[config.mk]
export PLATFORM = asap7
export DESIGN_NAME = alu_serie
export DESIGN_NICKNAME = d
export VERILOG_FILES = /design/src/rtl/alu_serie.sv
export SDC_FILE = /design/constraint.sdc
export NUM_CORES = 1
export LEC_CHECK = 0
export ABC_CLOCK_PERIOD_IN_PS = 405
export BUFFER_PORTS_ARGS = -buffer_cell BUFx2_ASAP7_75t_R
export CORE_UTILIZATION = 59
export CORNER = TC
export CTS_BUF_LIST = BUFx4_ASAP7_75t_R
export DETAILED_ROUTE_END_ITERATION = 10
export PLACE_DENSITY = 0.79
export SYNTH_ARGS = -nofsm -noshare
export SYNTH_HDL_FRONTEND = slang
export SYNTH_SLANG_ARGS = --single-unit
[constraint.sdc]
# times in ps, capacitances in fF
create_clock -name clk -period 405 [get_ports clk]
set_input_delay 81 -clock clk [delete_from_list [all_inputs] [get_ports clk]]
set_output_delay 81 -clock clk [all_outputs]
set_load 2 [all_outputs]
[src/rtl/alu_serie.sv]
// Bit-serial ALU: WIDTH-bit operands are processed LSB-first through one
// full-adder/subtractor slice, with a start/busy/done handshake.
module alu_serie #(
  parameter int WIDTH = 8
) (
  input  logic             clk,
  input  logic             rst_n,
  input  logic             start,
  input  logic [WIDTH-1:0] In1,
  input  logic [WIDTH-1:0] In2,
  input  logic             CB_in,
  input  logic [2:0]       code_op,
  output logic             busy,
  output logic             done,
  output logic [WIDTH-1:0] Result,
  output logic             CB_out,
  output logic             zero,
  output logic             ovf,
  output logic             err
);

  localparam int CW = $clog2(WIDTH);

  typedef enum logic [1:0] {S_IDLE, S_RUN, S_DONE} state_t;
  typedef enum logic [2:0] {
    OP_ADD = 3'b001,
    OP_SUB = 3'b010,
    OP_AND = 3'b011,
    OP_OR  = 3'b100,
    OP_XOR = 3'b101
  } op_t;

  state_t state, state_next;

  logic [WIDTH-1:0] a_q, b_q;
  logic [WIDTH-2:0] shift_q;
  logic [2:0]       op_q;
  logic             carry_q;
  logic [CW-1:0]    cnt_q;

  logic             accept, op_valid, arith_in, arith_q, last;
  logic             bit_r, carry_next;
  logic [WIDTH-1:0] result_final;

  assign accept   = start && (state == S_IDLE || state == S_DONE);
  assign op_valid = (code_op >= 3'd1) && (code_op <= 3'd5);
  assign arith_in = (code_op == OP_ADD) || (code_op == OP_SUB);
  assign arith_q  = (op_q == OP_ADD) || (op_q == OP_SUB);
  assign last     = (cnt_q == CW'(WIDTH - 1));

  // One bit of the selected operation on the current LSBs of the operand shifters.
  always_comb begin
    // NOTE: every combinational output gets a default first so no path can infer a latch.
    bit_r      = 1'b0;
    carry_next = 1'b0;
    case (op_q)
      OP_ADD: begin
        bit_r      = a_q[0] ^ b_q[0] ^ carry_q;
        carry_next = (a_q[0] & b_q[0]) | (carry_q & (a_q[0] ^ b_q[0]));
      end
      OP_SUB: begin
        bit_r      = a_q[0] ^ b_q[0] ^ carry_q;
        carry_next = (~a_q[0] & b_q[0]) | (~(a_q[0] ^ b_q[0]) & carry_q);
      end
      OP_AND:  bit_r = a_q[0] & b_q[0];
      OP_OR:   bit_r = a_q[0] | b_q[0];
      OP_XOR:  bit_r = a_q[0] ^ b_q[0];
      default: ;
    endcase
  end

  // The new bit enters from the MSB side, so after WIDTH shifts it is in order.
  assign result_final = {bit_r, shift_q};

  always_ff @(posedge clk or negedge rst_n) begin
    // NOTE: sequential state uses non-blocking assignments so all registers update together.
    if (!rst_n) state <= S_IDLE;
    else        state <= state_next;
  end

  always_comb begin
    state_next = state;
    case (state)
      S_IDLE, S_DONE: begin
        if (start) state_next = op_valid ? S_RUN : S_DONE;
        else       state_next = S_IDLE;
      end
      S_RUN:   if (last) state_next = S_DONE;
      default: state_next = S_IDLE;
    endcase
  end

  always_comb begin
    busy = (state == S_RUN);
    done = (state == S_DONE);
  end

  always_ff @(posedge clk or negedge rst_n) begin
    // NOTE: every datapath register is reset too, so an aborted operation leaves no residue.
    if (!rst_n) begin
      a_q     <= '0;
      b_q     <= '0;
      shift_q <= '0;
      op_q    <= '0;
      carry_q <= 1'b0;
      cnt_q   <= '0;
      Result  <= '0;
      CB_out  <= 1'b0;
      zero    <= 1'b0;
      ovf     <= 1'b0;
      err     <= 1'b0;
    end else if (accept) begin
      if (op_valid) begin
        a_q     <= In1;
        b_q     <= In2;
        op_q    <= code_op;
        carry_q <= arith_in ? CB_in : 1'b0;
        cnt_q   <= '0;
      end else begin
        Result <= '0;
        CB_out <= 1'b0;
        zero   <= 1'b1;
        ovf    <= 1'b0;
        err    <= 1'b1;
      end
    end else if (state == S_RUN) begin
      a_q     <= a_q >> 1;
      b_q     <= b_q >> 1;
      carry_q <= carry_next;
      shift_q <= result_final[WIDTH-1:1];
      cnt_q   <= cnt_q + 1'b1;
      if (last) begin
        // carry_q here is the carry into the MSB, carry_next the carry out of it.
        Result <= result_final;
        CB_out <= arith_q ? carry_next : 1'b0;
        ovf    <= arith_q ? (carry_q ^ carry_next) : 1'b0;
        zero   <= (result_final == '0);
        err    <= 1'b0;
      end
    end
  end

endmodule

==> flow_summary.html, run 1 <==
<table>
<tr><th>Metric</th><th>Value</th></tr>
<tr><th colspan="2">Outcome</th></tr>
<tr><td>Result of the run</td><td>completed</td></tr>
<tr><th colspan="2">Clock tree</th></tr>
<tr><td>Number of H-tree levels</td><td>2</td></tr>
<tr><td>Sinks on the clock net</td><td>44</td></tr>
<tr><td>Post-CTS setup buffer count</td><td>0</td></tr>
<tr><td>Insertion delay of the later-clocked pin in the worst-skew pair</td><td>56 ps</td></tr>
<tr><td>CTS tree</td><td>built</td></tr>
<tr><td>Cts-stage hold buffer count</td><td>0</td></tr>
<tr><td>Count of instances resized after the clock tree is built</td><td>0</td></tr>
<tr><td>Clk root buf</td><td>BUFx4_ASAP7_75t_R</td></tr>
<tr><td>Clock transition at the register clock pins on the worst setup and hold paths after CTS</td><td>23 ps</td></tr>
<tr><td>Total CTS buffers</td><td>5</td></tr>
<tr><td>Maximum root-to-sink buffer count</td><td>2</td></tr>
<tr><th colspan="2">Drt</th></tr>
<tr><td>Post-detailed-route count of antenna-violating nets</td><td>0</td></tr>
<tr><td>Starting DRT DRC Count</td><td>53</td></tr>
<tr><td>Final WL</td><td>559 µm</td></tr>
<tr><td>Via count</td><td>2251</td></tr>
<tr><td>Iteration count of the initial detailed-routing pass</td><td>4</td></tr>
<tr><td>Remaining routing DRC violations</td><td>0</td></tr>
<tr><td>Avg Vias per Cell</td><td>6.450</td></tr>
<tr><td>Post-DR wirelength/cell</td><td>1.602 µm</td></tr>
<tr><th colspan="2">Timing</th></tr>
<tr><td>Unrepaired setup endpoints after global routing</td><td>false</td></tr>
<tr><td>Post-route clock skew</td><td>3.787 ps</td></tr>
<tr><td>Min cycle time layout</td><td>348.3 ps</td></tr>
<tr><td>TNS Setup</td><td>0 ps</td></tr>
<tr><td>Fin crit share</td><td>0.8600</td></tr>
<tr><td>Relative slew margins</td><td>0.3797</td></tr>
<tr><td>Total count of max-transition violations in the final report</td><td>0</td></tr>
<tr><td>Actual slew at the worst max-slew pin</td><td>198.5 ps</td></tr>
<tr><td>Upper clock frequency limit</td><td>2871 MHz</td></tr>
<tr><td>Final Hold Fails</td><td>0</td></tr>
<tr><td>Final-report setup violation count</td><td>0</td></tr>
<tr><th colspan="2">Critical path</th></tr>
<tr><td>Type of element capturing the critical path</td><td>output port</td></tr>
<tr><td>Worst Path Class, Setup</td><td>register to output port</td></tr>
<tr><td>Cells on worst reg2reg path</td><td>6</td></tr>
<tr><td>Critical Path RT</td><td>324 ps</td></tr>
<tr><td>Critical path data arrival time</td><td>267 ps</td></tr>
<tr><td>Startpoint type of the worst setup path</td><td>register</td></tr>
<tr><td>Crit Path Max Fanout</td><td>11</td></tr>
<tr><th colspan="2">Synth</th></tr>
<tr><td>Proportion of netlist area held by the largest area contributor</td><td>0.5060</td></tr>
<tr><td>Number of warnings reported in the yosys synthesis log</td><td>1</td></tr>
<tr><td>Synthesized-area fraction occupied by ao, oa, aoi and oai cells</td><td>0.2172</td></tr>
<tr><td>Share of synthesized cell area in full adder, half adder and majority cells</td><td>0.01238</td></tr>
<tr><td>Largest family of logic cells by synthesized area</td><td>compound AO/OA/AOI/OAI gates</td></tr>
<tr><td>Cell area after technology mapping</td><td>32.97 µm²</td></tr>
<tr><td>Dominant synthesized flop cell</td><td>DFFASRHQNx1_ASAP7_75t_R</td></tr>
<tr><td>Number of synthesized register bits</td><td>44</td></tr>
<tr><td>Number of cells produced by synthesis</td><td>219</td></tr>
<tr><td>Synthesized-area fraction occupied by xor and xnor cells</td><td>0.01946</td></tr>
<tr><td>Synth area leaders</td><td>DFFASRHQNx1_ASAP7_75t_R, AOI21x1_ASAP7_75t_R, OA211x2_ASAP7_75t_R</td></tr>
<tr><td>Synthesized area divided by synthesized cell count</td><td>0.1505 µm²</td></tr>
<tr><td>Yosys top cell by area</td><td>DFFASRHQNx1_ASAP7_75t_R</td></tr>
<tr><td>Library cell with the highest instance count after synthesis</td><td>DFFASRHQNx1_ASAP7_75t_R</td></tr>
<tr><td>Top cells by count, synth</td><td>DFFASRHQNx1_ASAP7_75t_R, INVx1_ASAP7_75t_R, AOI21x1_ASAP7_75t_R</td></tr>
<tr><td>Async SR Flop Fraction</td><td>1.000</td></tr>
<tr><td>Area share of and/or/nand/nor cells after synthesis</td><td>0.1787</td></tr>
<tr><td>Sequential area share after synthesis</td><td>0.5060</td></tr>
<tr><td>Number of distinct library cell variants in the gate-level netlist after synthesis</td><td>30</td></tr>
<tr><th colspan="2">Layout</th></tr>
<tr><td>Proportion of layout cells with a drive suffix above 1</td><td>0.2441</td></tr>
<tr><td>Final antenna diode count</td><td>0</td></tr>
<tr><td>Layout Cell Area excl Fill</td><td>38.88 µm²</td></tr>
<tr><td>Area growth from synthesis to layout</td><td>17.96%</td></tr>
<tr><td>Finished Layout Cells</td><td>349</td></tr>
<tr><td>Final-stage net count</td><td>321</td></tr>
<tr><th colspan="2">Die</th></tr>
<tr><td>Die outline width</td><td>9.474 µm</td></tr>
<tr><td>Site row count</td><td>27</td></tr>
<tr><td>Height of the chip</td><td>9.474 µm</td></tr>
<tr><td>Die area</td><td>89.76 µm²</td></tr>
<tr><td>Core footprint</td><td>53.93 µm²</td></tr>
<tr><td>Number of placed I/O pins</td><td>37</td></tr>
<tr><td>Starting density of the core</td><td>0.6112</td></tr>
<tr><th colspan="2">Job</th></tr>
<tr><td>Max-capacitance violation count</td><td>0</td></tr>
<tr><th colspan="2">Global routing</th></tr>
<tr><td>Pin count of the biggest net entering global routing</td><td>45</td></tr>
<tr><td>Vias in the first global route</td><td>2162</td></tr>
<tr><td>Global-route usage over all layers</td><td>0.08320</td></tr>
<tr><td>Grt total ovfl</td><td>0</td></tr>
<tr><td>Global-route wire length before repair</td><td>947 µm</td></tr>
<tr><th colspan="2">Pwr</th></tr>
<tr><td>PwrDens</td><td>16090 nW/µm²</td></tr>
<tr><td>Sw power</td><td>0.2527 mW</td></tr>
<tr><td>Total power of the final layout</td><td>0.6258 mW</td></tr>
<tr><td>Cell leakage power</td><td>24.39 nW</td></tr>
<tr><td>Sw frac</td><td>0.4038</td></tr>
<tr><td>Design internal power</td><td>0.3731 mW</td></tr>
<tr><td>IR Drop Worst-Case VDD</td><td>3.663 mV</td></tr>
<tr><td>Relative contribution of combinational cells to total power</td><td>0.474</td></tr>
<tr><td>Relative contribution of the clock network to total power</td><td>0.099</td></tr>
<tr><td>Sequential cell fraction of total power</td><td>0.427</td></tr>
<tr><th colspan="2">Place</th></tr>
<tr><td>Final weighted congestion in routability-driven placement</td><td>0.5657</td></tr>
<tr><td>Inst Count DP</td><td>343</td></tr>
<tr><td>Count of input and output buffers</td><td>36</td></tr>
<tr><td>Final HPWL DP</td><td>410.3 µm</td></tr>
<tr><td>Standard cell area after detailed placement</td><td>38.30 µm²</td></tr>
<tr><th colspan="2">Worst hold path</th></tr>
<tr><td>Class of the tightest hold or removal check</td><td>primary input to register</td></tr>
<tr><td>WHS Path Cells</td><td>2</td></tr>
</table>
cell type report:
cell class                 count  area, µm²
multi-input combinational    135      14.10
fill                         304      15.05
tap                           54      1.575
tie                           44      1.925
timing repair buffer          37      2.712
sequential                    44      16.68
clock buffer                   5     0.5103
clock inverter                 1    0.07290
inverter                      29      1.312
per-stage QoR:
stage,hold WS (ps),setup slack (ps),util
2_1_floorplan,55.05,107.7,-
3_3_place_gp,56.51,102.7,0.7102
3_5_place_dp,57.02,97.34,0.7102
4_1_cts,52.17,56.76,0.7210
5_1_grt,51.57,48.51,0.7210
6_report,52.60,56.71,0.7210
cells by family (layout without fill, tap and decap cells):
group | Yosys count | after routing
AO/OA/AOI/OAI | 65 | 65
AND/OR/NAND/NOR | 64 | 64
flip-flops | 44 | 44
buffers and inverters | 39 | 72
XOR/XNOR | 4 | 4
adder cells (fa/ha/maj) | 2 | 2
other | 1 | 44
power by group through the flow:
stage	combinational, mW	sequential [mW]	clock [mW]
6_report	0.297	0.267	0.0617
5_1_grt	0.311	0.272	0.0665
3_5_place_dp	0.297	0.271	0
3_3_place_gp	0.292	0.270	0
4_1_cts	0.297	0.267	0.0630
2_1_floorplan	0.263	0.262	0
critical path, cell delays in order (launching register included):
cell and delay (ps):
DFFASRHQNx1_ASAP7_75t_R 83, INVx2_ASAP7_75t_R 31, NAND2x2_ASAP7_75t_R 44, INVx3_ASAP7_75t_R 24
BUFx2_ASAP7_75t_R 28
routing by layer:
metal / GRT usage / vias to the layer above / routed length, µm
M2: 0.1776 / 1226 / 190
M4: 0.02498 / 31 / 59
M3: 0.1737 / 148 / 286
M6: 0 / 0 / 0
M7: 0 / - / 0
M1: - / 846 / -
M5: 0.02997 / 0 / 24
layout by cell type, fill, tap and decap left out, types with 2 or more instances in the layout:
| master | synthesis | final |
|---|---|---|
| INVx1_ASAP7_75t_R | 27 | 27 |
| INVx3_ASAP7_75t_R | 1 | 2 |
| TIEHIx1_ASAP7_75t_R | 1 | 44 |
| XNOR2x2_ASAP7_75t_R | 2 | 2 |
| AND3x1_ASAP7_75t_R | 14 | 14 |
| OR3x1_ASAP7_75t_R | 17 | 17 |
| OA211x2_ASAP7_75t_R | 15 | 15 |
| DFFASRHQNx1_ASAP7_75t_R | 44 | 44 |
| AO21x1_ASAP7_75t_R | 15 | 15 |
| AOI21x1_ASAP7_75t_R | 22 | 22 |
| NAND2x1_ASAP7_75t_R | 19 | 19 |
| BUFx4_ASAP7_75t_R | 0 | 5 |
| OAI21x1_ASAP7_75t_R | 9 | 9 |
| FAx1_ASAP7_75t_R | 2 | 2 |
| AND4x1_ASAP7_75t_R | 2 | 2 |
| AND2x2_ASAP7_75t_R | 3 | 3 |
| AO32x1_ASAP7_75t_R | 2 | 2 |
| BUFx2_ASAP7_75t_R | 7 | 36 |
| XOR2x2_ASAP7_75t_R | 2 | 2 |
| NOR2x1_ASAP7_75t_R | 3 | 3 |
sequential cells by signal, summed over array words and instances, names as in the netlist:
| signal | flops |
|---|---|
| err | 1 |
| carry_q | 1 |
| ovf | 1 |
| Result | 8 |
| CB_out | 1 |
| zero | 1 |
| cnt_q | 3 |
| shift_q | 7 |
| op_q | 3 |
| a_q | 8 |
| state | 2 |
| b_q | 8 |
worst paths after layout:
kind	slack, ps	endpoint	from
max reg2reg	98	zero$_DFFE_PN0P_	b_q[0]$_DFFE_PN0P_
min	53	op_q[2]$_DFFE_PN0P_	code_op[2]
min reg2reg	56	b_q[6]$_DFFE_PN0P_	b_q[6]$_DFFE_PN0P_
max in group asynchronous	302	state[0]$_DFFE_PN0P_	rst_n
max	57	busy	state[0]$_DFFE_PN0P_
min in group asynchronous	54	a_q[7]$_DFFE_PN0P_	rst_n
(Power assumes the default switching activity.)
==> inputs of run 2 (changes only) <==
ABC_AREA = 1   (was not set)
CORE_UTILIZATION = 38   (was 59)
PLACE_DENSITY = 0.54   (was 0.79)
==> run 2 against run 1 <==
  * Clock skew is 0.090 ps lower
  * Area after synthesis grew 9.8%
  * Critical path depth is 1 lower
  * Highest routed layer unchanged
  * Via count is 4.3% higher
  * Non-clock buffer count is 2 higher
  * Register-to-register slack worse by 17 ps
  * Clock power rose by 12%
  * Routed wire length up 12%
==> flow_summary.html, run 2 <==
<table>
<tr><th>Metric</th><th>Value</th></tr>
<tr><th colspan="2">Synth</th></tr>
<tr><td>Number of warnings reported in the yosys synthesis log</td><td>1 (unchanged)</td></tr>
<tr><td>Cell area after technology mapping</td><td>36.19 µm² (+9.8%)</td></tr>
<tr><td>Number of cells produced by synthesis</td><td>256 (+17%)</td></tr>
<tr><td>Sequential area share after synthesis</td><td>0.4609 (-0.04505)</td></tr>
<tr><td>Yosys top cell by area</td><td>DFFASRHQNx1_ASAP7_75t_R</td></tr>
<tr><td>Proportion of netlist area held by the largest area contributor</td><td>0.4609 (-0.04505)</td></tr>
<tr><td>Async SR Flop Fraction</td><td>1.000 (unchanged)</td></tr>
<tr><td>Number of synthesized register bits</td><td>44 (unchanged)</td></tr>
<tr><td>Top cells by count, synth</td><td>DFFASRHQNx1_ASAP7_75t_R, INVx1_ASAP7_75t_R, OAI21x1_ASAP7_75t_R</td></tr>
<tr><td>Dominant synthesized flop cell</td><td>DFFASRHQNx1_ASAP7_75t_R</td></tr>
<tr><td>Synth area leaders</td><td>DFFASRHQNx1_ASAP7_75t_R, OAI21x1_ASAP7_75t_R, AO21x1_ASAP7_75t_R</td></tr>
<tr><td>Library cell with the highest instance count after synthesis</td><td>DFFASRHQNx1_ASAP7_75t_R</td></tr>
<tr><td>Synthesized area divided by synthesized cell count</td><td>0.1414 µm² (-6.1%)</td></tr>
<tr><td>Number of distinct library cell variants in the gate-level netlist after synthesis</td><td>27 (-10%)</td></tr>
<tr><th colspan="2">Drt</th></tr>
<tr><td>Post-detailed-route count of antenna-violating nets</td><td>0 (unchanged)</td></tr>
<tr><td>Final WL</td><td>624 µm (+12%)</td></tr>
<tr><td>Routed length on M3</td><td>294 µm (+2.8%)</td></tr>
<tr><td>Avg Vias per Cell</td><td>5.783 (-10%)</td></tr>
<tr><td>Length of routed wiring on M2</td><td>263 µm (+38%)</td></tr>
<tr><td>Via count</td><td>2348 (+4.3%)</td></tr>
<tr><td>Post-DR wirelength/cell</td><td>1.537 µm (-4.0%)</td></tr>
<tr><td>Starting DRT DRC Count</td><td>51 (-3.8%)</td></tr>
<tr><td>Routed wl M4</td><td>39 µm (-34%)</td></tr>
<tr><td>Iteration count of the initial detailed-routing pass</td><td>2 (-2)</td></tr>
<tr><td>Remaining routing DRC violations</td><td>0 (unchanged)</td></tr>
<tr><th colspan="2">Layout</th></tr>
<tr><td>Commonest cells after routing, fill and taps aside</td><td>DFFASRHQNx1_ASAP7_75t_R, TIEHIx1_ASAP7_75t_R, INVx1_ASAP7_75t_R</td></tr>
<tr><td>Finished Core Util</td><td>0.4667 (-0.2543)</td></tr>
<tr><td>Final-stage net count</td><td>360 (+12%)</td></tr>
<tr><td>Final antenna diode count</td><td>0 (unchanged)</td></tr>
<tr><td>Layout Cell Area excl Fill</td><td>42.87 µm² (+10%)</td></tr>
<tr><td>Area growth from synthesis to layout</td><td>18.45%</td></tr>
<tr><td>Biggest registers after layout</td><td>Result: 8 flops, a_q: 8 flops, b_q: 8 flops</td></tr>
<tr><td>Proportion of layout cells with a drive suffix above 1</td><td>0.1815 (-0.06252)</td></tr>
<tr><th colspan="2">Global routing</th></tr>
<tr><td>Global-route usage over all layers</td><td>0.05878 (-0.02443)</td></tr>
<tr><td>M2 track utilization from global routing</td><td>0.1372 (-0.04039)</td></tr>
<tr><td>GRT busiest layer</td><td>M2</td></tr>
<tr><td>GR Util M3</td><td>0.1127 (-0.06100)</td></tr>
<tr><td>Pin count of the biggest net entering global routing</td><td>45 (unchanged)</td></tr>
<tr><td>Vias in the first global route</td><td>2293 (+6.1%)</td></tr>
<tr><td>Global-route wire length before repair</td><td>1056 µm (+12%)</td></tr>
<tr><td>Grt total ovfl</td><td>0 (unchanged)</td></tr>
<tr><td>M4 layer usage reported by global route</td><td>0.02134 (-0.003638)</td></tr>
<tr><th colspan="2">Timing</th></tr>
<tr><td>Total count of max-transition violations in the final report</td><td>0 (unchanged)</td></tr>
<tr><td>Relative slew margins</td><td>0.3977 (+0.01806)</td></tr>
<tr><td>Upper clock frequency limit</td><td>2823 MHz (-1.7%)</td></tr>
<tr><td>Actual slew at the worst max-slew pin</td><td>192.7 ps (-5.779 ps)</td></tr>
<tr><td>Min cycle time layout</td><td>354.3 ps (+5.982 ps)</td></tr>
<tr><td>Final Hold Fails</td><td>0 (unchanged)</td></tr>
<tr><td>Unrepaired setup endpoints after global routing</td><td>false</td></tr>
<tr><td>Fin crit share</td><td>0.8747 (+0.01477)</td></tr>
<tr><td>Hold Slack</td><td>46.35 ps (-6.256 ps)</td></tr>
<tr><td>Final-report setup violation count</td><td>0 (unchanged)</td></tr>
<tr><td>Post-route clock skew</td><td>3.697 ps (-0.09010 ps)</td></tr>
<tr><td>TNS Setup</td><td>0 ps (unchanged)</td></tr>
<tr><th colspan="2">Job</th></tr>
<tr><td>Max-capacitance violation count</td><td>0 (unchanged)</td></tr>
<tr><th colspan="2">Critical path</th></tr>
<tr><td>Cells on worst reg2reg path</td><td>6 (unchanged)</td></tr>
<tr><td>Crit-path leading delay family</td><td>flip-flops</td></tr>
<tr><td>Critical Path RT</td><td>324 ps (about the same)</td></tr>
<tr><td>Crit Path Max Fanout</td><td>10 (-1)</td></tr>
<tr><td>Largest stage delay on the critical path</td><td>94 ps (+12 ps)</td></tr>
<tr><td>Startpoint type of the worst setup path</td><td>register</td></tr>
<tr><td>Critical path data arrival time</td><td>273 ps (+6 ps)</td></tr>
<tr><td>Number of logic stages on the critical path including buffering</td><td>3 (-1)</td></tr>
<tr><td>Type of element capturing the critical path</td><td>output port</td></tr>
<tr><td>Ordered cell list for the critical path</td><td>NAND2x2, INVx3, BUFx2</td></tr>
<tr><td>Crit path max-delay cell type</td><td>DFFASRHQNx1_ASAP7_75t_R</td></tr>
<tr><td>Number of buffer and inverter stages on the critical path</td><td>2 (-1)</td></tr>
<tr><td>Worst Path Class, Setup</td><td>register to output port</td></tr>
<tr><th colspan="2">Place</th></tr>
<tr><td>Final HPWL DP</td><td>469.9 µm (+15%)</td></tr>
<tr><td>Standard cell area after detailed placement</td><td>42.14 µm² (+10%)</td></tr>
<tr><td>Count of input and output buffers</td><td>36 (unchanged)</td></tr>
<tr><td>Final weighted congestion in routability-driven placement</td><td>0.5172 (-8.6%)</td></tr>
<tr><th colspan="2">Pwr</th></tr>
<tr><td>PwrDens</td><td>14960 nW/µm² (-7.0%)</td></tr>
<tr><td>Cell leakage power</td><td>26.28 nW (+7.7%)</td></tr>
<tr><td>IR Drop Worst-Case VDD</td><td>3.521 mV (-3.9%)</td></tr>
<tr><td>Total power of the final layout</td><td>0.6413 mW (+2.5%)</td></tr>
<tr><th colspan="2">Clock tree</th></tr>
<tr><td>CTS tree</td><td>built</td></tr>
<tr><td>Cts-stage hold buffer count</td><td>0 (unchanged)</td></tr>
<tr><td>Sinks on the clock net</td><td>44 (unchanged)</td></tr>
<tr><td>Maximum root-to-sink buffer count</td><td>2 (unchanged)</td></tr>
<tr><td>Clk root buf</td><td>BUFx4_ASAP7_75t_R</td></tr>
<tr><td>Post-CTS setup buffer count</td><td>0 (unchanged)</td></tr>
<tr><td>Number of H-tree levels</td><td>2 (unchanged)</td></tr>
<tr><td>Total CTS buffers</td><td>5 (unchanged)</td></tr>
<tr><td>Clock transition at the register clock pins on the worst setup and hold paths after CTS</td><td>27 ps (+4 ps)</td></tr>
<tr><td>Count of instances resized after the clock tree is built</td><td>0 (unchanged)</td></tr>
<tr><td>Insertion delay of the later-clocked pin in the worst-skew pair</td><td>57 ps (about the same)</td></tr>
<tr><th colspan="2">Outcome</th></tr>
<tr><td>Result of the run</td><td>completed</td></tr>
<tr><th colspan="2">Die</th></tr>
<tr><td>Core footprint</td><td>91.85 µm² (+70%)</td></tr>
<tr><td>Number of placed I/O pins</td><td>37 (unchanged)</td></tr>
<tr><td>Die area</td><td>138.3 µm² (+54%)</td></tr>
<tr><td>Starting density of the core</td><td>0.3940 (-0.2173)</td></tr>
<tr><td>Site row count</td><td>35 (+30%)</td></tr>
<tr><td>Height of the chip</td><td>11.76 µm (+24%)</td></tr>
<tr><td>Die outline width</td><td>11.76 µm (+24%)</td></tr>
<tr><th colspan="2">Worst hold path</th></tr>
<tr><td>WHS Path Cells</td><td>2 (unchanged)</td></tr>
<tr><td>Class of the tightest hold or removal check</td><td>primary input to register</td></tr>
</table>
==> run 2: cell types whose count changed after synthesis, moves of 12 or more <==
| cell | delta |
|---|---|
| NOR2x1_ASAP7_75t_R | +24 |
| AO21x1_ASAP7_75t_R | +13 |
| OAI21x1_ASAP7_75t_R | +29 |
| OA211x2_ASAP7_75t_R | -15 |
| OR3x1_ASAP7_75t_R | -16 |
| INVx1_ASAP7_75t_R | +12 |
| AOI21x1_ASAP7_75t_R | -20 |
==> run 2: stage by stage <==
step	setup WS, ps	cells
finish	50.73	406
global route	38.81	406
CTS	48.32	406
detailed placement	77.27	398
global placement	79.17	398
floorplan	122.0	299
==> run 2: logic make-up after synthesis <==
logic type	Yosys count	share of synthesized area
other	1	0.001209
buffers and inverters	52	0.07776
AOI/OAI and AO/OA	80	0.2397
DFF	44	0.4609
and+or+nand+nor	77	0.2091
adders and majority gates	2	0.01128
==> run 2: per-layer routing <==
| metal | vias to the layer above | part of all wire |
|---|---|---|
| M1 | 933 | - |
| M2 | 1318 | 0.42 |
| M3 | 70 | 0.47 |
| M4 | 27 | 0.063 |
| M5 | 0 | 0.043 |
| M6 | 0 | 0 |
| M7 | - | 0 |
==> run 2: worst paths after layout <==
path / startpoint / endpoint / slack (ps)
max: state[1]$_DFFE_PN0P_ / busy / 51
min: code_op[0] / op_q[0]$_DFFE_PN0P_ / 46
max reg2reg: state[1]$_DFFE_PN0P_ / a_q[4]$_DFFE_PN0P_ / 81
min reg2reg: Result[1]$_DFFE_PN0P_ / Result[1]$_DFFE_PN0P_ / 55
max in group asynchronous: rst_n / op_q[0]$_DFFE_PN0P_ / 308
min in group asynchronous: rst_n / Result[3]$_DFFE_PN0P_ / 57
==> run 2: cell type report <==
class                      instances  area [µm²]
tap                               70       2.041
multi-input combinational        159       16.65
inverter                          42       1.895
tie                               44       1.925
fill                             528       48.99
sequential                        44       16.68
clock inverter                     3      0.2187
timing repair buffer              39       2.945
clock buffer                       5      0.5103
==> run 2: report_power, final <==
part	total, mW	switching, mW	internal [mW]
registers	0.248	0.0565	0.192
clock network	0.0690	0.0437	0.0253
logic	0.324	0.196	0.127
total	0.641	0.297	0.345
==> inputs of run 3 (changes only) <==
==> constraint.sdc (replaced) <==
# times in ps, capacitances in fF
create_clock -name clk -period 405 [get_ports clk]
set_input_delay 20.25 -clock clk [delete_from_list [all_inputs] [get_ports clk]]
set_output_delay 20.25 -clock clk [all_outputs]
set_load 2 [all_outputs]
==> run 3 against run 2 <==
  * The run now ends with negative hold slack unresolved
  * Via count is 5.9% higher
  * Fmax grew 13%
  * Global-route usage barely moved
  * Clock skew shrank 0.30 ps
  * First-iteration DRC count up 27%
  * Sequential cell count stayed put
  * Critical path type is now register to register
  * Total power grew 1.7%
  * Routed wire length up 2.6%
==> flow_summary.html, run 3 (synthesis gave the netlist of run 2 again) <==
<table>
<tr><th>Metric</th><th>Value</th></tr>
<tr><th colspan="2">Place</th></tr>
<tr><td>Final weighted congestion in routability-driven placement</td><td>0.5104 (-1.3%)</td></tr>
<tr><td>Count of input and output buffers</td><td>36 (unchanged)</td></tr>
<tr><td>Final HPWL DP</td><td>470.9 µm (+0.21%)</td></tr>
<tr><td>Worst slack at placement</td><td>92.95 ps (+15.68 ps)</td></tr>
<tr><th colspan="2">Timing</th></tr>
<tr><td>Fin crit share</td><td>0.7736 (-0.1011)</td></tr>
<tr><td>Final Hold Fails</td><td>4 (+4)</td></tr>
<tr><td>Unrepaired setup endpoints after global routing</td><td>false</td></tr>
<tr><td>Total count of max-transition violations in the final report</td><td>0 (unchanged)</td></tr>
<tr><td>Smallest setup slack after layout</td><td>91.69 ps (+40.96 ps)</td></tr>
<tr><td>Actual slew at the worst max-slew pin</td><td>194.3 ps (+1.598 ps)</td></tr>
<tr><td>Post-route clock skew</td><td>3.395 ps (-0.3019 ps)</td></tr>
<tr><td>Relative slew margins</td><td>0.3927 (-0.004995)</td></tr>
<tr><td>Upper clock frequency limit</td><td>3192 MHz (+13%)</td></tr>
<tr><td>Hold Slack</td><td>-3.236 ps (-49.58 ps)</td></tr>
<tr><td>TNS Setup</td><td>0 ps (unchanged)</td></tr>
<tr><td>Final-report setup violation count</td><td>0 (unchanged)</td></tr>
<tr><td>Min cycle time layout</td><td>313.3 ps (-40.96 ps)</td></tr>
<tr><th colspan="2">Critical path</th></tr>
<tr><td>Worst Path Class, Setup</td><td>register to register</td></tr>
<tr><td>Startpoint type of the worst setup path</td><td>register</td></tr>
<tr><td>Type of element capturing the critical path</td><td>register</td></tr>
<tr><td>Critical path data arrival time</td><td>363 ps (+90 ps)</td></tr>
<tr><td>Crit Path Max Fanout</td><td>10 (unchanged)</td></tr>
<tr><td>Start of the worst register-to-register path</td><td>state[0]$_DFFE_PN0P_</td></tr>
<tr><td>Critical Path RT</td><td>455 ps (+131 ps)</td></tr>
<tr><td>Worst reg-to-reg setup slack</td><td>92 ps (+11 ps)</td></tr>
<tr><td>Beginning of the critical path</td><td>state[0]$_DFFE_PN0P_</td></tr>
<tr><th colspan="2">Layout</th></tr>
<tr><td>Proportion of layout cells with a drive suffix above 1</td><td>0.2297 (+0.04814)</td></tr>
<tr><td>Final antenna diode count</td><td>0 (unchanged)</td></tr>
<tr><td>Commonest cells after routing, fill and taps aside</td><td>BUFx2_ASAP7_75t_R, DFFASRHQNx1_ASAP7_75t_R, TIEHIx1_ASAP7_75t_R</td></tr>
<tr><td>Filler cell count in the final layout</td><td>507 (-4.0%)</td></tr>
<tr><td>Area growth from synthesis to layout</td><td>22.84%</td></tr>
<tr><td>Most common cell after layout, fill and taps aside</td><td>BUFx2_ASAP7_75t_R</td></tr>
<tr><td>Final-stage net count</td><td>381 (+5.8%)</td></tr>
<tr><td>Biggest registers after layout</td><td>Result: 8 flops, a_q: 8 flops, b_q: 8 flops</td></tr>
<tr><th colspan="2">Clock tree</th></tr>
<tr><td>Total CTS buffers</td><td>5 (unchanged)</td></tr>
<tr><td>Number of H-tree levels</td><td>2 (unchanged)</td></tr>
<tr><td>CTS tree</td><td>built</td></tr>
<tr><td>Cts-stage hold buffer count</td><td>20 (+20)</td></tr>
<tr><td>Post-CTS setup buffer count</td><td>0 (unchanged)</td></tr>
<tr><td>Sinks on the clock net</td><td>44 (unchanged)</td></tr>
<tr><td>Insertion delay of the later-clocked pin in the worst-skew pair</td><td>57 ps (about the same)</td></tr>
<tr><td>Clock transition at the register clock pins on the worst setup and hold paths after CTS</td><td>25 ps (about the same)</td></tr>
<tr><td>Count of instances resized after the clock tree is built</td><td>0 (unchanged)</td></tr>
<tr><td>Clk root buf</td><td>BUFx4_ASAP7_75t_R</td></tr>
<tr><td>Maximum root-to-sink buffer count</td><td>2 (unchanged)</td></tr>
<tr><th colspan="2">Pwr</th></tr>
<tr><td>Total power of the final layout</td><td>0.6521 mW (+1.7%)</td></tr>
<tr><td>IR Drop Worst-Case VDD</td><td>3.786 mV (+7.5%)</td></tr>
<tr><td>PwrDens</td><td>14670 nW/µm² (-1.9%)</td></tr>
<tr><td>Cell leakage power</td><td>27.87 nW (+6.1%)</td></tr>
<tr><th colspan="2">Drt</th></tr>
<tr><td>Routed wl M4</td><td>52 µm (+33%)</td></tr>
<tr><td>Post-detailed-route count of antenna-violating nets</td><td>0 (unchanged)</td></tr>
<tr><td>Avg Vias per Cell</td><td>5.822 (+0.67%)</td></tr>
<tr><td>Post-DR wirelength/cell</td><td>1.499 µm (-2.5%)</td></tr>
<tr><td>Iteration count of the initial detailed-routing pass</td><td>2 (unchanged)</td></tr>
<tr><td>Final WL</td><td>640 µm (+2.6%)</td></tr>
<tr><td>Starting DRT DRC Count</td><td>65 (+27%)</td></tr>
<tr><td>Routed length on M3</td><td>287 µm (-2.4%)</td></tr>
<tr><td>Length of routed wiring on M2</td><td>276 µm (+4.9%)</td></tr>
<tr><td>Via count</td><td>2486 (+5.9%)</td></tr>
<tr><td>Remaining routing DRC violations</td><td>0 (unchanged)</td></tr>
<tr><th colspan="2">Die</th></tr>
<tr><td>Die area</td><td>138.3 µm² (unchanged)</td></tr>
<tr><td>Number of placed I/O pins</td><td>37 (unchanged)</td></tr>
<tr><td>Site row count</td><td>35 (unchanged)</td></tr>
<tr><td>Die outline width</td><td>11.76 µm (unchanged)</td></tr>
<tr><td>Height of the chip</td><td>11.76 µm (unchanged)</td></tr>
<tr><td>Starting density of the core</td><td>0.3940 (unchanged)</td></tr>
<tr><td>Core footprint</td><td>91.85 µm² (unchanged)</td></tr>
<tr><th colspan="2">Global routing</th></tr>
<tr><td>Grt total ovfl</td><td>0 (unchanged)</td></tr>
<tr><td>M4 layer usage reported by global route</td><td>0.02046 (-0.0008769)</td></tr>
<tr><td>Global-route usage over all layers</td><td>0.05919 (+0.0004084)</td></tr>
<tr><td>GR Util M3</td><td>0.1048 (-0.007841)</td></tr>
<tr><td>Vias in the first global route</td><td>2273 (-0.87%)</td></tr>
<tr><td>M2 track utilization from global routing</td><td>0.1479 (+0.01074)</td></tr>
<tr><td>Global-route wire length before repair</td><td>1053 µm (-0.28%)</td></tr>
<tr><td>Pin count of the biggest net entering global routing</td><td>45 (unchanged)</td></tr>
<tr><td>GRT busiest layer</td><td>M2</td></tr>
<tr><th colspan="2">Worst hold path</th></tr>
<tr><td>Class of the tightest hold or removal check</td><td>primary input to async pin</td></tr>
<tr><th colspan="2">Job</th></tr>
<tr><td>Max-capacitance violation count</td><td>0 (unchanged)</td></tr>
<tr><th colspan="2">Outcome</th></tr>
<tr><td>Result of the run</td><td>complete, but fails checks</td></tr>
<tr><td>Failing checks</td><td>negative hold slack</td></tr>
</table>
[run 3: through the flow]
stage / std cells / cell area (µm²) / util / hold slack [ps]
2_1_floorplan: 299 / 38.07 / - / -0.9127
3_3_place_gp: 399 / 42.22 / 0.4597 / 49.41
3_5_place_dp: 399 / 42.22 / 0.4597 / 49.30
4_1_cts: 427 / 44.45 / 0.4840 / 0.4453
5_1_grt: 427 / 44.45 / 0.4840 / 0.1147
6_report: 427 / 44.45 / 0.4840 / -3.236
[run 3: critical path, cell delays in order, from the launching register on]
cell and delay (ps):
DFFASRHQNx1_ASAP7_75t_R 77, INVx2_ASAP7_75t_R 33, NAND2x2_ASAP7_75t_R 33, OR3x1_ASAP7_75t_R 77, NAND2x2_ASAP7_75t_R 57, OAI22x1_ASAP7_75t_R 23
[run 3: per-layer routing]
layer	share of wire	up-vias
M5	0.038	0
M3	0.45	111
M6	0	0
M7	0	-
M1	-	975
M4	0.081	30
M2	0.43	1370
[run 3: layout make-up]
type,instances,area (µm²),share of cell area
flip-flops and latches,44,16.68,0.3752
clock inverters,1,0.05832,0.001312
well taps,70,2.041,0.04592
repair buffers,60,4.491,0.1010
tie cells,44,1.925,0.04329
inverters,42,1.895,0.04264
multi-input cells,159,16.65,0.3746
clock buffers,7,0.7144,0.01607
[run 3: worst paths after layout]
path	end	cells past startpoint
min in group clk	op_q[0]$_DFFE_PN0P_	3
hold reg to reg	Result[3]$_DFFE_PN0P_	1
setup / recovery	Result[4]$_DFFE_PN0P_	5
hold / removal	Result[3]$_DFFE_PN0P_	1
max in group asynchronous	b_q[4]$_DFFE_PN0P_	1
setup reg to reg	Result[4]$_DFFE_PN0P_	5
[run 3: power by group]
part	internal [mW]	switching, mW	leakage [nW]
Sequential	0.192	0.0577	7.12
Combinational	0.132	0.198	19.9
Clock	0.0317	0.0405	0.887
